This run uses the IHP SG13G2 PDK with a modified .lib file. The gates' delay, capacitance and power values were changed, so the results differ from those of the original IHP SG13G2. The other PDK files (.lef, .gds, wire RC) are unchanged.

**src/rtl/ram_port_arbiter_pkg.sv**
```systemverilog
// Shared types for the two-client RAM port arbiter.
// Client identifiers double as the round-robin pointer encoding.
package ram_port_arbiter_pkg;

  typedef enum logic {
    CLIENT_A = 1'b0,
    CLIENT_B = 1'b1
  } client_e;

  function automatic client_e gnt_to_client(input logic [1:0] gnt);
    return gnt[1] ? CLIENT_B : CLIENT_A;
  endfunction

endpackage

```
**src/rtl/ram_port_arbiter_if.sv**
```systemverilog
// Client and RAM-side signal bundle for ram_port_arbiter.
// The slave modport is the arbiter's view; master is the clients/RAM view.
interface ram_port_arbiter_if #(
  parameter int SIZE  = 8,
  parameter int DEPTH = 8
);
  localparam int ADDR_W = (DEPTH > 1) ? $clog2(DEPTH) : 1;

  logic              a_req;
  logic              b_req;
  logic              a_we;
  logic              b_we;
  logic [ADDR_W-1:0] a_addr;
  logic [ADDR_W-1:0] b_addr;
  logic [SIZE-1:0]   a_wdata;
  logic [SIZE-1:0]   b_wdata;
  logic              a_gnt;
  logic              b_gnt;
  logic              a_rvalid;
  logic              b_rvalid;
  logic [SIZE-1:0]   a_rdata;
  logic [SIZE-1:0]   b_rdata;
  logic              ram_we;
  logic [ADDR_W-1:0] ram_waddr;
  logic [SIZE-1:0]   ram_wdata;
  logic [ADDR_W-1:0] ram_raddr;
  logic [SIZE-1:0]   ram_rdata;

  modport slave (
    input  a_req, b_req, a_we, b_we, a_addr, b_addr, a_wdata, b_wdata,
    input  ram_rdata,
    output a_gnt, b_gnt, a_rvalid, b_rvalid, a_rdata, b_rdata,
    output ram_we, ram_waddr, ram_wdata, ram_raddr
  );

  modport master (
    output a_req, b_req, a_we, b_we, a_addr, b_addr, a_wdata, b_wdata,
    output ram_rdata,
    input  a_gnt, b_gnt, a_rvalid, b_rvalid, a_rdata, b_rdata,
    input  ram_we, ram_waddr, ram_wdata, ram_raddr
  );

endinterface

```
**src/rtl/ram_port_arbiter_rr_arb2.sv**
```systemverilog
// Two-way round-robin arbiter: on contention, grants the client that
// did not win last time. Pointer state is held by the parent.
module rr_arb2
  import ram_port_arbiter_pkg::*;
(
  input  logic [1:0] req,
  input  client_e    last,
  output logic [1:0] gnt
);

  always_comb begin
    gnt = 2'b00;
    case (req)
      2'b01:   gnt = 2'b01;
      2'b10:   gnt = 2'b10;
      2'b11:   gnt = (last == CLIENT_A) ? 2'b10 : 2'b01;
      default: gnt = 2'b00;
    endcase
  end

endmodule

```
**src/rtl/ram_port_arbiter.sv**
```systemverilog
// Shares one simple dual-port RAM (registered read) between clients A and B,
// arbitrating write and read ports independently and routing read returns.
module ram_port_arbiter
  import ram_port_arbiter_pkg::*;
#(
  parameter int SIZE  = 8,
  parameter int DEPTH = 8
) (
  input logic               clk,
  input logic               rst_n,
  ram_port_arbiter_if.slave bus
);

  localparam int ADDR_W = (DEPTH > 1) ? $clog2(DEPTH) : 1;

  logic [1:0]        wr_req;
  logic [1:0]        rd_req;
  logic [1:0]        wr_gnt;
  logic [1:0]        rd_cand;
  logic [1:0]        rd_gnt;
  logic [ADDR_W-1:0] cand_raddr;
  logic              collide;

  client_e wptr_q, wptr_d;
  client_e rptr_q, rptr_d;
  client_e rd_tag_q, rd_tag_d;
  logic    rd_pending_q, rd_pending_d;

  // Gating with rst_n keeps grants and RAM writes off while reset is held.
  always_comb begin
    wr_req = {bus.b_req & bus.b_we, bus.a_req & bus.a_we} & {2{rst_n}};
    rd_req = {bus.b_req & ~bus.b_we, bus.a_req & ~bus.a_we} & {2{rst_n}};
  end

  rr_arb2 u_wr_arb (
    .req  (wr_req),
    .last (wptr_q),
    .gnt  (wr_gnt)
  );

  rr_arb2 u_rd_arb (
    .req  (rd_req),
    .last (rptr_q),
    .gnt  (rd_cand)
  );

  // A read hitting the address being written this cycle yields to the write.
  always_comb begin
    bus.ram_we    = |wr_gnt;
    bus.ram_waddr = wr_gnt[1] ? bus.b_addr  : bus.a_addr;
    bus.ram_wdata = wr_gnt[1] ? bus.b_wdata : bus.a_wdata;
    cand_raddr    = rd_cand[1] ? bus.b_addr : bus.a_addr;
    collide       = (|wr_gnt) && (|rd_cand) && (cand_raddr == bus.ram_waddr);
    rd_gnt        = collide ? 2'b00 : rd_cand;
    bus.ram_raddr = rd_gnt[1] ? bus.b_addr : bus.a_addr;
    bus.a_gnt     = wr_gnt[0] | rd_gnt[0];
    bus.b_gnt     = wr_gnt[1] | rd_gnt[1];
  end

  always_comb begin
    wptr_d       = (|wr_gnt) ? gnt_to_client(wr_gnt) : wptr_q;
    rptr_d       = (|rd_gnt) ? gnt_to_client(rd_gnt) : rptr_q;
    rd_pending_d = |rd_gnt;
    rd_tag_d     = gnt_to_client(rd_gnt);
  end

  always_ff @(posedge clk or negedge rst_n) begin
    if (!rst_n) begin
      wptr_q       <= CLIENT_B;
      rptr_q       <= CLIENT_B;
      rd_pending_q <= 1'b0;
      rd_tag_q     <= CLIENT_A;
    end else begin
      wptr_q       <= wptr_d;
      rptr_q       <= rptr_d;
      rd_pending_q <= rd_pending_d;
      rd_tag_q     <= rd_tag_d;
    end
  end

  always_comb begin
    bus.a_rvalid = rd_pending_q && (rd_tag_q == CLIENT_A);
    bus.b_rvalid = rd_pending_q && (rd_tag_q == CLIENT_B);
    bus.a_rdata  = bus.ram_rdata;
    bus.b_rdata  = bus.ram_rdata;
  end

endmodule

```
**src/flat_wrapper.sv**
```systemverilog
// flat-port wrapper written by rule: the top's interface ports become plain ports
module ram_port_arbiter_flat import ram_port_arbiter_pkg::*;
#(
  parameter int SIZE  = 8,
  parameter int DEPTH = 8
)
  (clk, rst_n, bus_a_req, bus_b_req, bus_a_we, bus_b_we, bus_a_addr, bus_b_addr, bus_a_wdata, bus_b_wdata, bus_ram_rdata, bus_a_gnt, bus_b_gnt, bus_a_rvalid, bus_b_rvalid, bus_a_rdata, bus_b_rdata, bus_ram_we, bus_ram_waddr, bus_ram_wdata, bus_ram_raddr);
  ram_port_arbiter_if #(.SIZE(SIZE), .DEPTH(DEPTH)) bus_i ();
  input logic clk;
  input logic rst_n;
  input wire logic [$bits(bus_i.a_req)-1:0] bus_a_req;
  input wire logic [$bits(bus_i.b_req)-1:0] bus_b_req;
  input wire logic [$bits(bus_i.a_we)-1:0] bus_a_we;
  input wire logic [$bits(bus_i.b_we)-1:0] bus_b_we;
  input wire logic [$bits(bus_i.a_addr)-1:0] bus_a_addr;
  input wire logic [$bits(bus_i.b_addr)-1:0] bus_b_addr;
  input wire logic [$bits(bus_i.a_wdata)-1:0] bus_a_wdata;
  input wire logic [$bits(bus_i.b_wdata)-1:0] bus_b_wdata;
  input wire logic [$bits(bus_i.ram_rdata)-1:0] bus_ram_rdata;
  output wire logic [$bits(bus_i.a_gnt)-1:0] bus_a_gnt;
  output wire logic [$bits(bus_i.b_gnt)-1:0] bus_b_gnt;
  output wire logic [$bits(bus_i.a_rvalid)-1:0] bus_a_rvalid;
  output wire logic [$bits(bus_i.b_rvalid)-1:0] bus_b_rvalid;
  output wire logic [$bits(bus_i.a_rdata)-1:0] bus_a_rdata;
  output wire logic [$bits(bus_i.b_rdata)-1:0] bus_b_rdata;
  output wire logic [$bits(bus_i.ram_we)-1:0] bus_ram_we;
  output wire logic [$bits(bus_i.ram_waddr)-1:0] bus_ram_waddr;
  output wire logic [$bits(bus_i.ram_wdata)-1:0] bus_ram_wdata;
  output wire logic [$bits(bus_i.ram_raddr)-1:0] bus_ram_raddr;
  assign bus_i.a_req = bus_a_req;
  assign bus_i.b_req = bus_b_req;
  assign bus_i.a_we = bus_a_we;
  assign bus_i.b_we = bus_b_we;
  assign bus_i.a_addr = bus_a_addr;
  assign bus_i.b_addr = bus_b_addr;
  assign bus_i.a_wdata = bus_a_wdata;
  assign bus_i.b_wdata = bus_b_wdata;
  assign bus_i.ram_rdata = bus_ram_rdata;
  assign bus_a_gnt = bus_i.a_gnt;
  assign bus_b_gnt = bus_i.b_gnt;
  assign bus_a_rvalid = bus_i.a_rvalid;
  assign bus_b_rvalid = bus_i.b_rvalid;
  assign bus_a_rdata = bus_i.a_rdata;
  assign bus_b_rdata = bus_i.b_rdata;
  assign bus_ram_we = bus_i.ram_we;
  assign bus_ram_waddr = bus_i.ram_waddr;
  assign bus_ram_wdata = bus_i.ram_wdata;
  assign bus_ram_raddr = bus_i.ram_raddr;
  ram_port_arbiter #(.SIZE(SIZE), .DEPTH(DEPTH)) u_core (.clk(clk), .rst_n(rst_n), .bus(bus_i));
endmodule
```
**config.mk**
```make
export PLATFORM = ihp-sg13g2
export DESIGN_NAME = ram_port_arbiter_flat
export DESIGN_NICKNAME = d
export VERILOG_FILES = /design/src/rtl/ram_port_arbiter_pkg.sv /design/src/rtl/ram_port_arbiter_if.sv /design/src/rtl/ram_port_arbiter_rr_arb2.sv /design/src/rtl/ram_port_arbiter.sv /design/src/flat_wrapper.sv
export SDC_FILE = /design/constraint.sdc
export NUM_CORES = 1
export LEC_CHECK = 0
export BUFFER_PORTS_ARGS = -buffer_cell sg13g2_buf_2
export CORE_AREA = 18 18 81 84
export CTS_BUF_LIST = sg13g2_buf_8
export DETAILED_ROUTE_END_ITERATION = 10
export DIE_AREA = 0 0 99 102
export GPL_ROUTABILITY_DRIVEN = 1
export GPL_TIMING_DRIVEN = 0
export LIB_FILES = /design/modified/sg13g2_stdcell_typ_1p20V_25C.lib
export SYNTH_ARGS = -nofsm -noshare
export SYNTH_HDL_FRONTEND = slang
export SYNTH_SLANG_ARGS = --single-unit
```
**constraint.sdc**
```tcl
create_clock -name clk -period 1.4 [get_ports clk]
set_input_delay 0.42 -clock clk [delete_from_list [all_inputs] [get_ports clk]]
set_output_delay 0.42 -clock clk [all_outputs]
set_load 0.05 [all_outputs]
```
**ihp-sg13g2_excerpts/config.mk**
```make
# Some lines of ihp-sg13g2/config.mk
# The design's config.mk overrides what is set with ?=.
export DONT_USE_CELLS += \
sg13g2_lgcp_1 \
sg13g2_sighold \
sg13g2_slgcp_1 \
sg13g2_dfrbp_2
export IO_PLACER_V ?= Metal2
export IO_PLACER_H ?= Metal3
export MIN_ROUTING_LAYER    ?= Metal2
export MAX_ROUTING_LAYER    ?= Metal5
```
**ihp-sg13g2_excerpts/tech.lef**
```lef
# Some lines of ihp-sg13g2/lef/sg13g2_tech.lef
LAYER Metal2
  TYPE ROUTING ;
  DIRECTION VERTICAL ;
  PITCH 0.48 ;
  WIDTH 0.20 ;
END Metal2
LAYER Metal3
  TYPE ROUTING ;
  DIRECTION HORIZONTAL ;
  PITCH 0.42 ;
  WIDTH 0.20 ;
END Metal3
LAYER Metal4
  TYPE ROUTING ;
  DIRECTION VERTICAL ;
  PITCH 0.48 ;
  WIDTH 0.20 ;
END Metal4
LAYER Metal5
  TYPE ROUTING ;
  DIRECTION HORIZONTAL ;
  PITCH 0.42 ;
  WIDTH 0.20 ;
END Metal5
# Some lines of ihp-sg13g2/lef/sg13g2_stdcell.lef
SITE CoreSite
  CLASS CORE ;
  SIZE 0.48 BY 3.78 ;
END CoreSite
```
**ihp-sg13g2_excerpts/setRC.tcl**
```tcl
# Some lines of ihp-sg13g2/setRC.tcl
# Resistance in kohm and capacitance in pF, per um of wire. Final timing uses extracted values instead.
set_layer_rc -layer Metal2 -resistance 2.53519E-03 -capacitance 1.69121E-04
set_layer_rc -layer Metal3 -resistance 1.54329E-03 -capacitance 1.82832E-04
set_layer_rc -layer Metal4 -resistance 6.31424E-04 -capacitance 1.66454E-04
set_layer_rc -layer Metal5 -resistance 6.84051E-04 -capacitance 8.57431E-05
set_wire_rc -signal -resistance 2.07259E-03 -capacitance 1.73072E-04
set_wire_rc -clock -resistance 2.48603E-03 -capacitance 1.44812E-04
```
**ihp-sg13g2_excerpts/modified/cells.lib**
```liberty
/* Modified .lib (not the original IHP SG13G2 values) */
/* Excerpt of the modified library that the flow read. Cells: for some kinds of gate, the type with
   the most instances after synthesis of the first run. It also covers part of the worst setup path
   after synthesis of the first run. Delay tables are given for some arcs of that path, cut to the
   rows and columns near its slews and loads. Of an arc's conditions, only those that set its delay
   on the path are kept. Further tables are examples, with their first few index points only. Other
   cells, attributes and tables are omitted. */
/* /design/modified/sg13g2_stdcell_typ_1p20V_25C.lib (modified) */
library (sg13g2_stdcell_typ_1p20V_25C) {
  delay_model : table_lookup;
  capacitive_load_unit (1,pf);
  leakage_power_unit : "1pW";
  time_unit : "1ns";
  voltage_unit : "1V";
  nom_voltage : 1.2;
  power_lut_template (POWER_7x7ds1) {
    variable_1 : input_transition_time;
    variable_2 : total_output_net_capacitance;
  }
  lu_table_template (TIMING_DELAY_7x7ds1) {
    variable_1 : input_net_transition;
    variable_2 : total_output_net_capacitance;
  }
  power_lut_template (passive_POWER_7x1ds1) {
    variable_1 : input_transition_time;
  }
  cell (sg13g2_a21o_1) {
    area : 12.7008;
    cell_leakage_power : 170.96;
    pin (X) {
      direction : "output";
      function : "((A1*A2)+B1)";
      max_capacitance : 0.3;
      timing () {
        related_pin : "A2";
        timing_sense : positive_unate;
        timing_type : combinational;
        when : "!B1";
        cell_fall (TIMING_DELAY_7x7ds1) {
          index_1 ("0.0186, 0.0966, 0.174");
          index_2 ("0.0234, 0.039, 0.0648");
          values ( \
            "0.15018, 0.183104, 0.235846", \
            "0.179217, 0.212085, 0.264916", \
            "0.200261, 0.233399, 0.286359" \
          );
        }
      }
    }
    pin (A1) {
      direction : "input";
      capacitance : 0.00290781;
    }
    pin (A2) {
      direction : "input";
      capacitance : 0.00300385;
    }
    pin (B1) {
      direction : "input";
      capacitance : 0.00281584;
    }
  }
  cell (sg13g2_and2_1) {
    area : 9.072;
    cell_leakage_power : 155.499;
    pin (X) {
      direction : "output";
      function : "(A*B)";
      max_capacitance : 0.3;
      timing () {
        related_pin : "A";
        timing_sense : positive_unate;
        timing_type : combinational;
        cell_rise (TIMING_DELAY_7x7ds1) {
          index_1 ("0.0186, 0.0966");
          index_2 ("0.001, 0.0234");
          values ( \
            "0.0649715, 0.13238", \
            "0.0965175, 0.16488" \
          );
        }
      }
    }
    pin (A) {
      direction : "input";
      capacitance : 0.00322905;
    }
    pin (B) {
      direction : "input";
      capacitance : 0.00322087;
    }
  }
  cell (sg13g2_buf_1) {
    area : 7.2576;
    cell_leakage_power : 141.206;
    pin (X) {
      direction : "output";
      function : "A";
      max_capacitance : 0.3;
      timing () {
        related_pin : "A";
        timing_sense : positive_unate;
        timing_type : combinational;
        cell_rise (TIMING_DELAY_7x7ds1) {
          index_1 ("0.0186, 0.0966");
          index_2 ("0.001, 0.0234, 0.039");
          values ( \
            "0.0492039, 0.114162, 0.157302", \
            "0.0821446, 0.147736, 0.190946" \
          );
        }
      }
      internal_power () {
        related_pin : "A";
        rise_power (POWER_7x7ds1) {
          index_1 ("0.0186, 0.0966");
          index_2 ("0.001, 0.0234");
          values ( \
            "0.00554299, 0.00594069", \
            "0.00527976, 0.00560574" \
          );
        }
      }
    }
    pin (A) {
      direction : "input";
      capacitance : 0.00316875;
    }
  }
  cell (sg13g2_dfrbpq_1) {
    area : 48.9888;
    cell_leakage_power : 898.508;
    pin (Q) {
      direction : "output";
      function : "IQ";
      max_capacitance : 0.3;
      timing () {
        related_pin : "CLK";
        timing_sense : non_unate;
        timing_type : rising_edge;
        cell_rise (TIMING_DELAY_7x7ds1) {
          index_1 ("0.0186, 0.0966");
          index_2 ("0.001, 0.0234");
          values ( \
            "0.15006, 0.212694", \
            "0.186128, 0.249314" \
          );
        }
      }
    }
    pin (CLK) {
      direction : "input";
      capacitance : 0.00373907;
      internal_power () {
        rise_power (passive_POWER_7x1ds1) {
          index_1 ("0.0186, 0.0966");
          values ( \
            "0.0101631, 0.00980766" \
          );
        }
      }
    }
    pin (D) {
      direction : "input";
      capacitance : 0.00191649;
    }
    pin (RESET_B) {
      direction : "input";
      capacitance : 0.00686699;
    }
    ff (IQ,IQN) {
      clear : "RESET_B'";
      clocked_on : "CLK";
      next_state : "D";
    }
  }
  cell (sg13g2_inv_1) {
    area : 5.4432;
    cell_leakage_power : 88.2045;
    pin (Y) {
      direction : "output";
      function : "!(A)";
      max_capacitance : 0.3;
      timing () {
        related_pin : "A";
        timing_sense : negative_unate;
        timing_type : combinational;
        cell_rise (TIMING_DELAY_7x7ds1) {
          index_1 ("0.0186, 0.0966");
          index_2 ("0.001, 0.0234");
          values ( \
            "0.0135727, 0.056032", \
            "0.02629, 0.0840701" \
          );
        }
      }
    }
    pin (A) {
      direction : "input";
      capacitance : 0.0031542;
    }
  }
  cell (sg13g2_mux2_1) {
    area : 18.144;
    cell_leakage_power : 465.581;
    pin (X) {
      direction : "output";
      function : "(!S*A0)+(S*A1)";
      max_capacitance : 0.3;
      timing () {
        related_pin : "A0";
        timing_sense : positive_unate;
        timing_type : combinational;
        cell_rise (TIMING_DELAY_7x7ds1) {
          index_1 ("0.0186, 0.0966");
          index_2 ("0.001, 0.0234, 0.039");
          values ( \
            "0.0598771, 0.1134, 0.147043", \
            "0.0867929, 0.140568, 0.174284" \
          );
        }
      }
      internal_power () {
        related_pin : "S";
        rise_power (POWER_7x7ds1) {
          index_1 ("0.0186, 0.0966, 0.174");
          index_2 ("0.001, 0.0234, 0.039");
          values ( \
            "0.00907677, 0.00945737, 0.00948487", \
            "0.00898543, 0.00934673, 0.00940513", \
            "0.00895423, 0.00924473, 0.00930633" \
          );
        }
      }
    }
    pin (A0) {
      direction : "input";
      capacitance : 0.00383716;
    }
    pin (A1) {
      direction : "input";
      capacitance : 0.00398076;
    }
    pin (S) {
      direction : "input";
      capacitance : 0.00696943;
    }
  }
  cell (sg13g2_nand3_1) {
    area : 9.072;
    cell_leakage_power : 163.036;
    pin (Y) {
      direction : "output";
      function : "!(A*B*C)";
      max_capacitance : 0.3;
    }
    pin (A) {
      direction : "input";
      capacitance : 0.00313895;
    }
    pin (B) {
      direction : "input";
      capacitance : 0.00328034;
    }
    pin (C) {
      direction : "input";
      capacitance : 0.0032473;
    }
  }
  cell (sg13g2_nand4_1) {
    area : 10.8864;
    pin (Y) {
      direction : "output";
      function : "!(A*B*C*D)";
      max_capacitance : 0.3;
      timing () {
        related_pin : "C";
        timing_sense : negative_unate;
        timing_type : combinational;
        cell_fall (TIMING_DELAY_7x7ds1) {
          index_1 ("0.0966, 0.174");
          index_2 ("0.001, 0.0234");
          values ( \
            "0.0691944, 0.189487", \
            "0.0810236, 0.206692" \
          );
        }
      }
    }
    pin (A) {
      direction : "input";
      capacitance : 0.00312942;
    }
    pin (B) {
      direction : "input";
      capacitance : 0.00328127;
    }
    pin (C) {
      direction : "input";
      capacitance : 0.00330169;
    }
    pin (D) {
      direction : "input";
      capacitance : 0.00326928;
    }
  }
  cell (sg13g2_nor2b_1) {
    area : 9.072;
    cell_leakage_power : 141.981;
    pin (Y) {
      direction : "output";
      function : "!(A+!B_N)";
      max_capacitance : 0.3;
    }
    pin (A) {
      direction : "input";
      capacitance : 0.00374205;
    }
    pin (B_N) {
      direction : "input";
      capacitance : 0.00290039;
    }
  }
  cell (sg13g2_nor3_2) {
    area : 16.3296;
    pin (Y) {
      direction : "output";
      function : "!(A+B+C)";
      max_capacitance : 0.6;
      timing () {
        related_pin : "A";
        timing_sense : negative_unate;
        timing_type : combinational;
        cell_rise (TIMING_DELAY_7x7ds1) {
          index_1 ("0.0186, 0.0966, 0.174");
          index_2 ("0.001, 0.0468");
          values ( \
            "0.0656312, 0.258042", \
            "0.089197, 0.283759", \
            "0.103188, 0.304192" \
          );
        }
      }
    }
    pin (A) {
      direction : "input";
      capacitance : 0.0073724;
    }
    pin (B) {
      direction : "input";
      capacitance : 0.0073623;
    }
    pin (C) {
      direction : "input";
      capacitance : 0.00713197;
    }
  }
  cell (sg13g2_o21ai_1) {
    area : 9.072;
    cell_leakage_power : 284.94;
    pin (Y) {
      direction : "output";
      function : "!((A1+A2)*B1)";
      max_capacitance : 0.3;
      timing () {
        related_pin : "A1";
        timing_sense : negative_unate;
        timing_type : combinational;
        cell_rise (TIMING_DELAY_7x7ds1) {
          index_1 ("0.0186, 0.0966");
          index_2 ("0.001, 0.0234, 0.039");
          values ( \
            "0.0487943, 0.163248, 0.241618", \
            "0.0696043, 0.186903, 0.265481" \
          );
        }
      }
    }
    pin (A1) {
      direction : "input";
      capacitance : 0.00313554;
    }
    pin (A2) {
      direction : "input";
      capacitance : 0.00310676;
    }
    pin (B1) {
      direction : "input";
      capacitance : 0.00298496;
    }
  }
  cell (sg13g2_xor2_1) {
    area : 14.5152;
    cell_leakage_power : 382.571;
    pin (X) {
      direction : "output";
      function : "(A^B)";
      max_capacitance : 0.3;
      timing () {
        related_pin : "A";
        timing_sense : positive_unate;
        timing_type : combinational;
        when : "!B";
        cell_fall (TIMING_DELAY_7x7ds1) {
          index_1 ("0.0186, 0.0966");
          index_2 ("0.001, 0.0234");
          values ( \
            "0.0587301, 0.0999573", \
            "0.0781099, 0.120016" \
          );
        }
      }
    }
    pin (A) {
      direction : "input";
      capacitance : 0.00620489;
    }
    pin (B) {
      direction : "input";
      capacitance : 0.00554646;
    }
  }
}
```
Results with the modified .lib:
; After elaboration in Yosys (flattened, before gate mapping)
; Index checks and enable logic that the tools add are counted.
[word_totals]
elab_cells = 40
reg_bits = 4
[classes]
bitwise_logic = 11
eq_ne = 7
muxes = 11
reduce_logical = 7
[op_table]
columns = op, n
row1 = $pmux W2 S3, 2
row2 = $mux W3, 3
row3 = $eq A2 B2 Y1 const B, 4
row4 = $mux W8, 1
row5 = $mux W2, 3
row6 = $reduce_or A2 Y1, 3
row7 = $and A1 B1 Y1, 4
row8 = $and A2 B2 Y2, 2
row9 = $eq A2 B1 Y1 const B, 2
row10 = $logic_and A1 B1 Y1, 4
row11 = $eq A3 B3 Y1, 1
row12 = $not A1 Y1, 3
row13 = $mux W1, 2
row14 = $or A1 B1 Y1, 2

; Longest topological paths before layout
; Gate-level depths: netlist of the first run.
[depth]
ltp_word = 10
depth_mapped = 4

; Cells and area by module
; From an unflattened synthesis of the first run, not the netlist that was laid out.
[unflattened]
hier_cells = 80
area_unflattened_um2 = 1007.0
[modules_own_cells]
columns = mod, area_per_inst_um2, cells_each, instances, seq_area_each_um2
row1 = ram_port_arbiter, 941.6, 72, 1, 196.0
row2 = rr_arb2, 32.7, 4, 2, 0.0

; Least setup slack after synthesis of the first run
; OpenSTA, ideal clock, no wires.
[synth_timing]
kind = input port to output port
from = input bus_a_addr[0]
to = output bus_b_gnt
path_buffers = 0
path_stages = 4
arrival_time_ps = 956
path_slack_ps = 24
path_cell_list = xor2_1 -> nor3_2 -> nand4_1 -> a21o_1
[synth_between]
elab_chain_len = 5
[synth_rtl]
columns = item, line_no
row1 = from (decl), flat_wrapper.sv:15  ; input wire logic [$bits(bus_i.a_addr)-1:0] bus_a_addr;
row2 = "$mux W3, on equally long branches", "ram_port_arbiter.sv:52, ram_port_arbiter.sv:50"
row3 = $eq A3 B3 Y1 *, ram_port_arbiter.sv:53  ; collide = (|wr_gnt) && (|rd_cand) && (cand_raddr == bus.ram_waddr);
row4 = $logic_and A1 B1 Y1 *, ram_port_arbiter.sv:53
row5 = $mux W2 *, ram_port_arbiter.sv:54  ; rd_gnt = collide ? 2'b00 : rd_cand;
row6 = $or A1 B1 Y1 *, ram_port_arbiter.sv:57  ; bus.b_gnt = wr_gnt[1] | rd_gnt[1];
row7 = to (decl), flat_wrapper.sv:21  ; output wire logic [$bits(bus_i.b_gnt)-1:0] bus_b_gnt;
; Mark *: on every way between the ends. The rest lies on a longest branch, timed or not.

; Worst setup path after layout of the first run
[layout_timing]
from = input rst_n
to = output bus_ram_waddr[2]
[layout_between]
elab_chain_len = 4
[layout_rtl]
columns = item, line_no
row1 = from (decl), flat_wrapper.sv:10  ; input logic rst_n;
row2 = $and A2 B2 Y2 *, ram_port_arbiter.sv:31  ; wr_req = {bus.b_req & bus.b_we, bus.a_req & bus.a_we} & {2{rst_n}};
row3 = $eq A2 B2 Y1 / $eq A2 B1 Y1 (equally long branches), ram_port_arbiter_rr_arb2.sv:13  ; case (req)
row4 = $pmux W2 S3 *, ram_port_arbiter_rr_arb2.sv:13
row5 = $mux W3 *, ram_port_arbiter.sv:50  ; bus.ram_waddr = wr_gnt[1] ? bus.b_addr : bus.a_addr;
row6 = to (decl), flat_wrapper.sv:27  ; output wire logic [$bits(bus_i.ram_waddr)-1:0] bus_ram_waddr;
; Marks and branches as above.

; Cells and area after synthesis of the first run, for the excerpt's cell types
[synth_cells_by_type]
columns = cell, n, total_area_um2
row1 = buf_1, 16, 116.1
row2 = mux2_1, 15, 272.2
row3 = nand3_1, 6, 54.4
row4 = dfrbpq_1, 4, 196.0
row5 = xor2_1, 4, 58.1
row6 = and2_1, 4, 36.3
row7 = nor2b_1, 4, 36.3
row8 = o21ai_1, 4, 36.3
row9 = a21o_1, 3, 38.1
row10 = inv_1, 3, 16.3
row11 = nor3_2, 1, 16.3
row12 = nand4_1, 1, 10.9
row13 = types not in the excerpt (9), 15, 163.2
row14 = all cells, 80, 1050.5

; Worst setup path after synthesis of the first run, arc by arc
; OpenSTA, ideal clock, no wires.
[synth_path_start]
kind = input port to output port
input_arrival_ns = 0.4200
[synth_path_arcs]
columns = cell, arc, edges, input_slew_ns, load_pF, cell_delay_ns
row1 = xor2_1, A->X, fall->fall, 0.0000, 0.0075, 0.0660
row2 = nor3_2, A->Y, fall->rise, 0.0411, 0.0128, 0.1223
row3 = nand4_1, C->Y, rise->fall, 0.1107, 0.0090, 0.1148
row4 = a21o_1, A2->X, fall->fall, 0.0919, 0.0500, 0.2328
[synth_path_end]
arrival_time_ns = 0.9559
required_ns = 0.9800
path_slack_ns = 0.0241

Results with the modified .lib:
==> results of run 1 <==
==> report_power, final <==
group | internal, uW | total, uW | switching [uW]
logic | 186 | 393 | 207
registers | 170 | 188 | 17.5
clock network | 152 | 206 | 53.6
total | 508 | 787 | 278
==> through the flow <==
| stage | util, % | std cells | total power, uW |
|---|---|---|---|
| 6_report | 57.3 | 167 | 787 |
| 5_1_grt | 57.3 | 167 | 824 |
| 4_1_cts | 56.1 | 166 | 779 |
| 3_5_place_dp | 40.8 | 145 | 489 |
| 3_3_place_gp | 40.2 | 142 | 480 |
| 2_1_floorplan | - | 80 | 387 |
==> layer usage <==
metal | up-vias | track usage (%)
Metal5 | - | 0
Metal4 | 0 | 0.235
Metal3 | 18 | 10.6
Metal2 | 363 | 14.4
Metal1 | 445 | -
==> what timing repair did <==
item,4_1_cts,5_1_grt
setup buffers,18,3
resized for setup,47,8
setup endpoints to repair,16,17
hold buffers,0,0
hold endpoints to repair,0,0
pin swaps,6,4
cloned,0,0
==> area by class of cell <==
cell class	instances	area, sq um	area share (%)
Timing Repair Buffer	84	1170	50.7
Sequential cell	4	196	8.52
Multi-Input combinational cell	56	709	30.9
Clock buffer	3	70.8	3.08
Inverter	3	16.3	0.710
Buffer	17	140	6.08
==> tightest hold or removal path: cells and delay by family (launching register included) <==
family             cells  cell delay (ns)
AOI/OAI and AO/OA      1             0.03
and+or+nand+nor        1             0.03
DFF                    1             0.18
==> logic make-up (layout without fill, tap and decap cells) <==
kind of cell              count (synthesis)  in the layout  share of synthesized area, %
AOI/OAI and AO/OA                        12             12                          12.8
xor gates and xnor gates                  4              4                          5.53
buffers and inverters                    20            107                          14.0
DFF                                       4              4                          18.7
muxes                                    15             15                          25.9
and+or+nand+nor                          25             25                          23.1
==> Yosys cell counts <==
cell      number  share of area, %
nor2_1         1              0.69
nor2b_2        1               1.2
o21ai_1        4               3.5
mux2_1        15                26
nand4_1        1               1.0
buf_4          1               1.4
xor2_1         4               5.5
nand2b_2       1               1.4
nand3b_1       2               2.4
buf_1         16                11
a21o_1         3               3.6
a21oi_2        2               2.8
a22oi_1        2               2.1
nor3_2         1               1.6
and2_1         4               3.5
nand3_1        6               5.2
nand2_1        4               2.8
dfrbpq_1       4                19
nor2b_1        4               3.5
a21oi_1        1              0.86
inv_1          3               1.6
==> layout by cell type, fill, tap and decap left out, drive strengths merged <==
cell    instances
buf           104
mux2           15
nand3           6
nor2b           5
and2            4
xor2            4
nand2           4
o21ai           4
dfrbpq          4
inv             3
a21o            3
a21oi           3
nand3b          2
a22oi           2
nor3            1
nand4           1
nand2b          1
nor2            1
==> worst min path at each step <==
stage | to | start | slack [ns] | depth (start not counted)
final | u_core.wptr_q | u_core.wptr_q | 0.27 | 2
after global routing | u_core.wptr_q | u_core.wptr_q | 0.28 | 2
after CTS | u_core.wptr_q | u_core.wptr_q | 0.27 | 2
after detailed placement | u_core.wptr_q | u_core.wptr_q | 0.27 | 2
after global placement | u_core.wptr_q | u_core.wptr_q | 0.26 | 2
after floorplan | u_core.wptr_q | u_core.wptr_q | 0.25 | 2
==> state kept, by name, summed over array words and instances (netlist names) <==
signal               flops
u_core.wptr_q            1
u_core.rptr_q            1
u_core.rd_tag_q          1
u_core.rd_pending_q      1
==> summary.md, run 1 <==
| Metric | Value |
|---|---|
| Starting Density | 26.2% |
| Core area | 0.00401 sq mm |
| Minimum clock period | between 1 and 1.5 ns |
| Outcome | complete, but fails checks |
| Setup WS pre-CTS | -0.492 ns |
| VDD IR-drop max | around 1300 uV |
| Setup TNS | -1.38 ns |
| Largest net degree at the start of global routing | 9 |
| Setup violators final | 17 |
| Tapcells | 0 |
| Max-slew violations | 0 |
| Critical Path Fanout Max | 8 |
| Fmax | 0.668 GHz |
| Post-route ant nets | 0 |
| Final period utilization | 107% |
| Area grow syn2layout | 119% |
| Total GRT Usage | 6.21% |
| CP max stage delay | 0.12 ns |
| Post-synthesis cell type count | 21 |
| Clock sink count | 4 |
| Routability cong. | around 0.63 |
| Max layer used | Metal4 |
| Std cell rows | 17 |
| Syn Area/Cell | 13.1 sq um |
| Die area | 0.0101 sq mm |
| Worst hold slack | 0.273 ns |
| Worst Tran Pin Value | 0.168 ns |
| Cells after Synth | 80 |
| Most Frequent Cell on Critical Path | buf_16 |
| YS warnings | 1 |
| Width of the die | 99 um |
| Hold Path Class | reg -> reg |
| Pins over their fanout limit | 0 |
| Metal2 Wirelength | 2.05 mm |
| Vias in the first global route | 905 |
| Worst-path clk slew | 0.02 ns |
| Initial DRT Pass Iterations | 4 |
| Metal3 wire len | 2.19 mm |
| Critical Path Start | rst_n |
| First DRT Iteration DRCs | 94 |
| Worst skew pair latency | 0.12 ns |
| I/O Buffers | 62 |
| Initial antenna violation count | 0 |
| Failing checks | negative setup slack |
| First-pass GRT wire length | 6.65 mm |
| Data required time of the worst path | 0.98 ns |
| Number of max-cap violations | 0 |
| CP delay by family, top | buffers and inverters |
| Post-Route WL | 4.32 mm |
| Antenna Cells | 0 |
| H-tree levels | 1 |
| Worst Reg-to-Reg Cells | 5 |
| TritonCTS buffer count | 3 |
| Arrival time worst endpoint | ~1.1 ns |
| Die Span Y | 102 um |
| Vias per inst | ~4.9 |
| Cell Area, Placed | 0.00163 sq mm |
| CTS tree | built |
| Critical path launch point type | input port |
| Worst R2R Setup Slack | 0.65 ns |
| Relative slew margins | 93.3% |
| Critical R2R Launch | u_core.wptr_q |
| Syn Std Cell Area | 0.00105 sq mm |
| Final hold violations | 0 |
| FF+latch count, synth | 4 |
| Residual DRC count | 0 |
| Worst path bufs/invs | 5 |
| WL/cell | 25.9 um |
| Design Area, Final | 0.00230 sq mm |
| Syn_nets | 116 |
| Layout Skew | 0.000419 ns |
| Clock Path Buffers | 2 |
| Worst path depth | 8 |
| Final Net Count | 205 |
| PD cells | 342 mW/mm^2 |
| Element type at the critical path end | output pin |
| Worst Setup EP | bus_ram_waddr[2] |
| Grt total ovfl | 0 |
| CTS Root Cell | buf_8 |
| Vias post-DR | ~830 |
| Routed wl Metal4 | 82 um |
| FILL cells | 199 |
| Worst-path cell chain | buf_16 > buf_16 > nand3_1 > nand2b_2 > buf_8 > buf_16 > mux2_1 > buf_8 |
| End of the worst register-to-register path | u_core.rptr_q |
| HPWL reported at the end of detailed placement | 3.32 mm |
| Fraction of layout cells with a size suffix above 1 | 46.7% |
| Leakage | 0.253 uW |
| Ports | just over 70 |
| Final setup margin | -0.0978 ns |
| RSZ-0062 raised after global routing | true |
| Crit path kind | in -> out |
| CP max stage cell | mux2_1 |
| Sequential fraction of the synthesis area | 18.7% |
Power figures use the tool's default switching activity.
==> run 2, diff against run 1 <==
- ABC_AREA: unset -> 1
- PLACE_DENSITY: unset -> 0.66
Results with the modified .lib:
==> run 2 against run 1 <==
The flow still finishes with violations (negative setup slack). Non-clock buffer count is the same. Synthesized area grew 16%. Sequential share of layout area shrank 0.72 points. Synthesized cell count grew 55%. Utilization grew 5.3 points. First-iteration DRC count shrank 8.5%. Die area is the same. Clock power is essentially flat. Clock skew is essentially flat. Critical path type unchanged. Critical endpoint is now bus_a_gnt.
==> summary.md, run 2 <==
| Metric | Value |
|---|---|
| CP max stage cell | buf_8 |
| Sequential fraction of the synthesis area | 16.1% (-2.6 points) |
| Synth Flop Type | dfrbpq_1 |
| Synth top area cells | nand2_1, dfrbpq_1, mux2_2, nand3_1, inv_1 |
| Critical Path Fanout Max | 8 (unchanged) |
| Crit path kind | in -> out |
| Initial antenna violation count | 0 (unchanged) |
| Simple-gate share of the synthesized area | 45.5% (+22 points) |
| Minimum clock period | 1.62 ns (+0.121 ns) |
| Routability cong. | 0.589 (-7.2%) |
| Design Area, Final | 0.00251 sq mm (+9.2%) |
| Failing checks | negative setup slack |
| Most Frequent Cell on Critical Path | nand2_2 |
| Fmax | 0.618 GHz (-7.5%) |
| Worst Tran Pin Value | 0.147 ns (-0.0206 ns) |
| CP max stage delay | 0.10 ns (-0.02 ns) |
| Final Net Count | 247 (+20%) |
| Syn Area/Cell | 9.83 sq um (-25%) |
| Xor/xnor share of the synthesized area | 0% (-5.5 points) |
| Vias in the first global route | 1021 (+13%) |
| Setup violators final | 12 (-5) |
| FF+latch count, synth | 4 (unchanged) |
| Largest family of logic cells by synthesized area | simple AND/OR/NAND/NOR gates |
| Post-route ant nets | 0 (unchanged) |
| Critical path launch point type | input port |
| Die area | 0.0101 sq mm (unchanged) |
| Fraction of layout cells with a size suffix above 1 | 56.9% (+10 points) |
| Worst Reg-to-Reg Cells | 16 (+11) |
| Worst-path clk slew | 0.02 ns (about the same) |
| Hold Crit Start | u_core.rptr_q |
| Cell Area, Placed | 0.00183 sq mm (+12%) |
| Relative slew margins | 94.1% (+0.82 points) |
| Worst R2R Setup Slack | 0.29 ns (-0.36 ns) |
| Count leader, synth | nand2_1 |
| Fin cells | 209 (+25%) |
| Worst hold path depth | 2 (unchanged) |
| Hold EP | u_core.rptr_q |
| WL/cell | 22.5 um (-13%) |
| PD cells | 300 mW/mm^2 (-12%) |
| Top cells by count, synth | nand2_1, inv_1, nand3_1, buf_1, mux2_2 |
| Core area | 0.00401 sq mm (unchanged) |
| Worst path bufs/invs | 6 (+1) |
| Final period utilization | 116% (+8.6 points) |
| Leakage | 0.217 uW (-14%) |
| CTS Root Cell | buf_8 |
| Post-Route WL | 4.71 mm (+9.0%) |
| Outcome | complete, but fails checks |
| Most frequent cells in the layout | buf_2, nand2_2, buf_1 |
| Tapcells | 0 (unchanged) |
| I/O Buffers | 62 (unchanged) |
| H-tree levels | 1 (unchanged) |
| Element type at the critical path end | output pin |
| Most common cell after layout, fill and taps aside | buf_2 |
| VDD IR-drop max | 1010 uV (-24%) |
| Initial DRT Pass Iterations | 4 (unchanged) |
| Grt total ovfl | 0 (unchanged) |
| Post-synth top area share | 25.0% (-0.91 points) |
| Largest net degree at the start of global routing | 9 (unchanged) |
| TritonCTS buffer count | 3 (unchanged) |
| Clock Path Buffers | 2 (unchanged) |
| Residual DRC count | 0 (unchanged) |
| Std cell rows | 17 (unchanged) |
| Mux cell area share after synthesis | 13.1% (-13 points) |
| Syn_nets | 160 (+38%) |
| Vias per inst | 4.71 (-4.8%) |
| Post-synthesis cell type count | 14 (-33%) |
| Layout Skew | 0.000906 ns (+0.000488 ns) |
| First DRT Iteration DRCs | 86 (-8.5%) |
| Vias post-DR | 984 (+19%) |
| Worst-path cell chain | buf_2 > nand3_1 > inv_2 > nand2_2 > buf_8 > buf_16 > nand2_2 > nand2_2 > nand2_2 > nand3_1 > inv_1 > nand2_2 > nand3_1 > nand2_2 > buf_8 |
| Syn Std Cell Area | 0.00122 sq mm (+16%) |
| Placed Cells | 187 (+29%) |
| Total GRT Usage | 6.30% (+0.094 points) |
| Compound-Gate Fraction of Synth Area | 1.49% (-11 points) |
| Clock sink count | 4 (unchanged) |
| Cells after Synth | 124 (+55%) |
| Max-slew violations | 0 (unchanged) |
| CTS tree | built |
| Final hold violations | 0 (unchanged) |
| Width of the die | 99 um (unchanged) |
| RSZ-0062 raised after global routing | true |
| CP delay by family, top | buffers and inverters |
| Data required time of the worst path | 0.98 ns (about the same) |
| Starting Density | 30.4% (+4.2 points) |
| Final setup margin | -0.219 ns (-0.121 ns) |
| YS warnings | 1 (unchanged) |
| HPWL reported at the end of detailed placement | 3.47 mm (+4.7%) |
| Post-synth top area cell | nand2_1 |
| Arrival time worst endpoint | 1.20 ns (+0.12 ns) |
| Pins over their fanout limit | 0 (unchanged) |
| Die Span Y | 102 um (unchanged) |
| Ports | 71 (unchanged) |
| Hold Path Class | reg -> reg |
| Worst skew pair latency | 0.12 ns (about the same) |
| Number of max-cap violations | 0 (unchanged) |
| Area grow syn2layout | 106% |
| First-pass GRT wire length | 6.90 mm (+3.8%) |
| End of the worst register-to-register path | u_core.rptr_q |
| Critical R2R Launch | u_core.wptr_q |
| Antenna Cells | 0 (unchanged) |
==> run 2: cell type report <==
type / count / area (sq um)
clock buffers: 3 / 70.8
multi-input cells: 78 / 809
inverters: 23 / 132
fillers: 224 / 1500
plain buffers: 18 / 163
repair buffers: 83 / 1140
flip-flops and latches: 4 / 196
==> run 2: layer usage <==
metal	up-vias	global-route usage (%)	routed length [um]
Metal1	537	-	-
Metal2	427	17.8	2870
Metal3	20	8.21	1730
Metal4	0	0.188	107
Metal5	-	0	0
==> run 2: repair_timing <==
item | in CTS | in global routing
endpoints found under the setup margin | 17 | 17
gates resized for setup | 36 | 30
pin swaps | 5 | 9
hold buffers | 0 | 0
setup buffers | 18 | 8
==> run 2: logic make-up (layout without fill, tap and decap cells) <==
| family | Yosys count | count (layout) |
|---|---|---|
| simple gates | 68 | 68 |
| buf+inv | 42 | 127 |
| mux | 8 | 8 |
| flops | 4 | 4 |
| compound gates | 2 | 2 |
==> run 2: worst max-delay path by stage <==
stage	startpoint	to	slack, ns	cells after the start
after global routing	rst_n	bus_a_gnt	-0.28	16
final	bus_b_req	bus_a_gnt	-0.22	15
after detailed placement	rst_n	bus_a_gnt	-0.59	15
after global placement	rst_n	bus_a_gnt	-0.34	14
after floorplan	bus_a_req	bus_a_gnt	-0.08	13
after CTS	bus_a_req	bus_a_gnt	-0.21	15
==> run 2: report_power, final <==
part	switching, uW	internal [uW]
combinational	211	174
sequential	6.59	158
clock	51.7	152
==> run 2: stage by stage <==
step	utilization [%]	TNS (ns)	hold WS [ns]	power [uW]	setup slack [ns]
2_1_floorplan	-	-0.148	0.237	359	-0.0785
3_3_place_gp	45.6	-2.74	0.253	447	-0.337
3_5_place_dp	45.7	-5.48	0.254	453	-0.587
4_1_cts	58.6	-1.67	0.262	723	-0.211
5_1_grt	62.6	-2.28	0.273	786	-0.277
6_report	62.6	-1.61	0.258	754	-0.219
==> run 2: worst register-to-register path: stages (launching register included) <==
cell,delay (ns)
dfrbpq_1,0.18
inv_1,0.03
nand4_1,0.12
nand2_2,0.07
buf_8,0.09
buf_16,0.07
nand2_2,0.03
nand2_2,0.02
nand2_2,0.03
nand3_1,0.02
inv_1,0.02
nand2_2,0.03
nand3_1,0.07
buf_1,0.09
buf_2,0.07
buf_1,0.06
nand2_1,0.02
==> run 3, diff against run 2 <==
- PLACE_DENSITY: 0.66 -> 0.69
- SYNTH_HIERARCHICAL: unset -> 1
- clock period: 1.4 -> 1.5 ns (I/O delays scaled with it)
Results with the modified .lib:
==> run 3 against run 2 <==
The flow still finishes with violations (negative setup slack). Die area stayed put. Count of clock-buffer cells in the layout stayed put. Critical path type unchanged. Largest power group unchanged. Sequential cell count stayed put. Non-clock buffer count is 4 lower.
==> summary.md, run 3 <==
| Metric | Value |
|---|---|
| Outcome | complete, but fails checks |
| Failing checks | negative setup slack |
| Largest net degree at the start of global routing | 9 (unchanged) |
| Final hold violations | 0 (unchanged) |
| WL/cell | 20.3 um (-10%) |
| Count leader, synth | nand2_1 |
| Std cell rows | 17 (unchanged) |
| Fraction of layout cells with a size suffix above 1 | 54.3% (-2.6 points) |
| Final period utilization | 119% |
| Worst hold slack | 0.256 ns (-0.00149 ns) |
| Vias per inst | 4.43 (-5.8%) |
| Max-slew violations | 0 (unchanged) |
| Area of the multi-input gates | 865 sq um (+7.0%) |
| Number of max-cap violations | 0 (unchanged) |
| Worst Tran Pin Value | 0.133 ns (-0.0140 ns) |
| Max layer used | Metal4 |
| Syn Area/Cell | 9.89 sq um (+0.54%) |
| CTS Root Cell | buf_8 |
| CTS tree | built |
| FF+latch count, synth | 4 (unchanged) |
| Post-synthesis cell type count | 13 (-1) |
| TritonCTS buffer count | 3 (unchanged) |
| Critical path launch point type | input port |
| Initial DRT Pass Iterations | 4 (unchanged) |
| Element type at the critical path end | output pin |
| Tapcells | 0 (unchanged) |
| Crit path kind | in -> out |
| Area grow syn2layout | 92.0% |
| Relative slew margins | 94.7% (+0.56 points) |
| Total GRT Usage | 6.02% (-0.28 points) |
| Vias in the first global route | 1037 (+1.6%) |
| End of the worst register-to-register path | u_core/rd_tag_q |
| Critical R2R Launch | u_core/wptr_q |
| Worst Reg-to-Reg Cells | 15 (-1) |
| Seq. cell area | 196 sq um (unchanged) |
| Syn Std Cell Area | 0.00134 sq mm (+10%) |
| Minimum clock period | 1.78 ns |
| Hold Crit Start | u_core/rptr_q |
| Antenna Cells | 0 (unchanged) |
| Post-route ant nets | 0 (unchanged) |
| Layout Skew | 0.000622 ns (-0.000285 ns) |
| Metal2 Wirelength | 2.42 mm (-16%) |
| Data required time of the worst path | 1.05 ns (+0.07 ns) |
| Die Span Y | 102 um (unchanged) |
| Sequential fraction of the synthesis area | 14.6% (-1.5 points) |
| Setup TNS | -2.82 ns (-1.21 ns) |
| Post-Route WL | 4.44 mm (-5.8%) |
| Width of the die | 99 um (unchanged) |
| Fin cells | 219 (+4.8%) |
| Syn_nets | 172 (+7.5%) |
| Arrival time worst endpoint | 1.33 ns (+0.13 ns) |
| Worst skew pair latency | 0.12 ns (about the same) |
| Placed Cells | 201 (+7.5%) |
| Final Net Count | 257 (+4.0%) |
| First-pass GRT wire length | 6.78 mm (-1.8%) |
| Residual DRC count | 0 (unchanged) |
| Worst-path clk slew | 0.02 ns (about the same) |
| Worst hold path depth | 2 (unchanged) |
| I/O Buffers | 62 (unchanged) |
| Synth Flop Type | dfrbpq_1 |
| Routed wl Metal4 | 123 um (+15%) |
| Most frequent cells in the layout | buf_2, nand2_1, nand2_2 |
| First DRT Iteration DRCs | 84 (-2.3%) |
| Metal3 wire len | 1.90 mm (+9.7%) |
| Design Area, Final | 0.00258 sq mm (+2.8%) |
| Vias post-DR | 971 (-1.3%) |
| Grt total ovfl | 0 (unchanged) |
| FILL cells | 229 (+2.2%) |
| Post-synth top area cell | nand2_1 |
| Leakage | 0.207 uW (-4.6%) |
| Fmax | 0.561 GHz |
| Core area | 0.00401 sq mm (unchanged) |
| Final setup margin | -0.284 ns (-0.0654 ns) |
| Clock Path Buffers | 2 (unchanged) |
| Post-synth top area share | 28.1% (+3.1 points) |
| RSZ-0062 raised after global routing | true |
| Ports | 71 (unchanged) |
| Worst R2R Setup Slack | 0.56 ns (+0.27 ns) |
| Setup violators final | 13 (+1) |
| HPWL reported at the end of detailed placement | 3.47 mm (about the same) |
| Pins over their fanout limit | 0 (unchanged) |
| Clock sink count | 4 (unchanged) |
| Starting Density | 33.5% (+3.1 points) |
| Cell Area, Placed | 0.00197 sq mm (+7.1%) |
| PD cells | 276 mW/mm^2 (-8.2%) |
| VDD IR-drop max | 2590 uV (+160%) |
| Critical Path Fanout Max | 4 (-4) |
| Hold EP | u_core/rptr_q |
| Die area | 0.0101 sq mm (unchanged) |
| Util after Layout | 64.4% (+1.8 points) |
| Hold Path Class | reg -> reg |
| H-tree levels | 1 (unchanged) |
| Cells after Synth | 136 (+9.7%) |
| YS warnings | 6 (+5) |
| Synth top area cells | nand2_1, dfrbpq_1, mux2_2, nand2_2, buf_1 |
| Hold Buf Count CTS | 0 (unchanged) |
| Top cells by count, synth | nand2_1, inv_1, buf_1, nand2_2, mux2_2 |
| Initial antenna violation count | 0 (unchanged) |
| Most common cell after layout, fill and taps aside | buf_2 |
| Routability cong. | 0.596 (+1.3%) |
==> run 3: cell count changes after synthesis, sizes merged, moves of 2 or more <==
| cell | change |
|---|---|
| nand3 | -10 |
| buf | -2 |
| nand2 | +17 |
| nand3b | +2 |
| nand2b | +2 |
| inv | +5 |
==> run 3: per-layer routing <==
metal | up-vias | track usage, %
Metal3 | 20 | 9.59
Metal5 | - | 0
Metal4 | 0 | 0
Metal1 | 555 | -
Metal2 | 396 | 15.0
==> run 3: cell families (layout without fill, tap and decap cells) <==
group	after synthesis	in the layout	synth area share, %
muxes	8	8	11.9
and+or+nand+nor	78	78	48.0
DFF	4	4	14.6
buffers and inverters	45	128	24.8
AOI/OAI and AO/OA	1	1	0.675
==> run 3: metrics by stage <==
step | setup slack, ns | total power [uW]
after global routing | -0.360 | 749
after global placement | -0.307 | 442
after CTS | -0.216 | 690
after floorplan | -0.0335 | 356
after detailed placement | -0.538 | 446
final | -0.284 | 712
==> run 3: where the power goes <==
part / switching (uW) / internal [uW] / total, uW
combinational: 205 / 160 / 365
clock: 49.3 / 142 / 191
sequential: 5.16 / 150 / 155
total: 260 / 452 / 712
==> run 3: area by class of cell <==
cell class | count | share of cell area (%)
sequential | 4 | 7.59
inverter | 28 | 7.73
clock buffer | 3 | 2.74
buffer | 17 | 6.25
multi-input combinational | 87 | 33.5
timing repair buffer | 80 | 42.2
==> run 3: how the worst max path moves through the flow <==
| stage | startpoint | to | slack, ns | cells past startpoint |
|---|---|---|---|---|
| final | bus_b_we | bus_ram_wdata[3] | -0.28 | 11 |
| after global routing | bus_b_we | bus_ram_raddr[2] | -0.36 | 20 |
| after CTS | rst_n | bus_ram_raddr[1] | -0.22 | 18 |
| after detailed placement | rst_n | bus_ram_raddr[1] | -0.54 | 18 |
| after global placement | rst_n | bus_ram_raddr[1] | -0.31 | 17 |
| after floorplan | bus_b_we | bus_ram_raddr[0] | -0.03 | 16 |
==> run 3: what timing repair did <==
item                                    CTS  global route
resized for setup                        42            15
endpoints found under the setup margin   16            13
pin swaps                                 9             6
setup buffers                            12             3
==> run 3: critical path, stage by stage <==
cell and delay (ns):
buf_2 0.06, nand3_1 0.08, inv_2 0.04, nand2_2 0.04, inv_4 0.05, buf_16 0.08
buf_16 0.06, buf_1 0.12, buf_16 0.10, mux2_2 0.13, buf_4 0.10
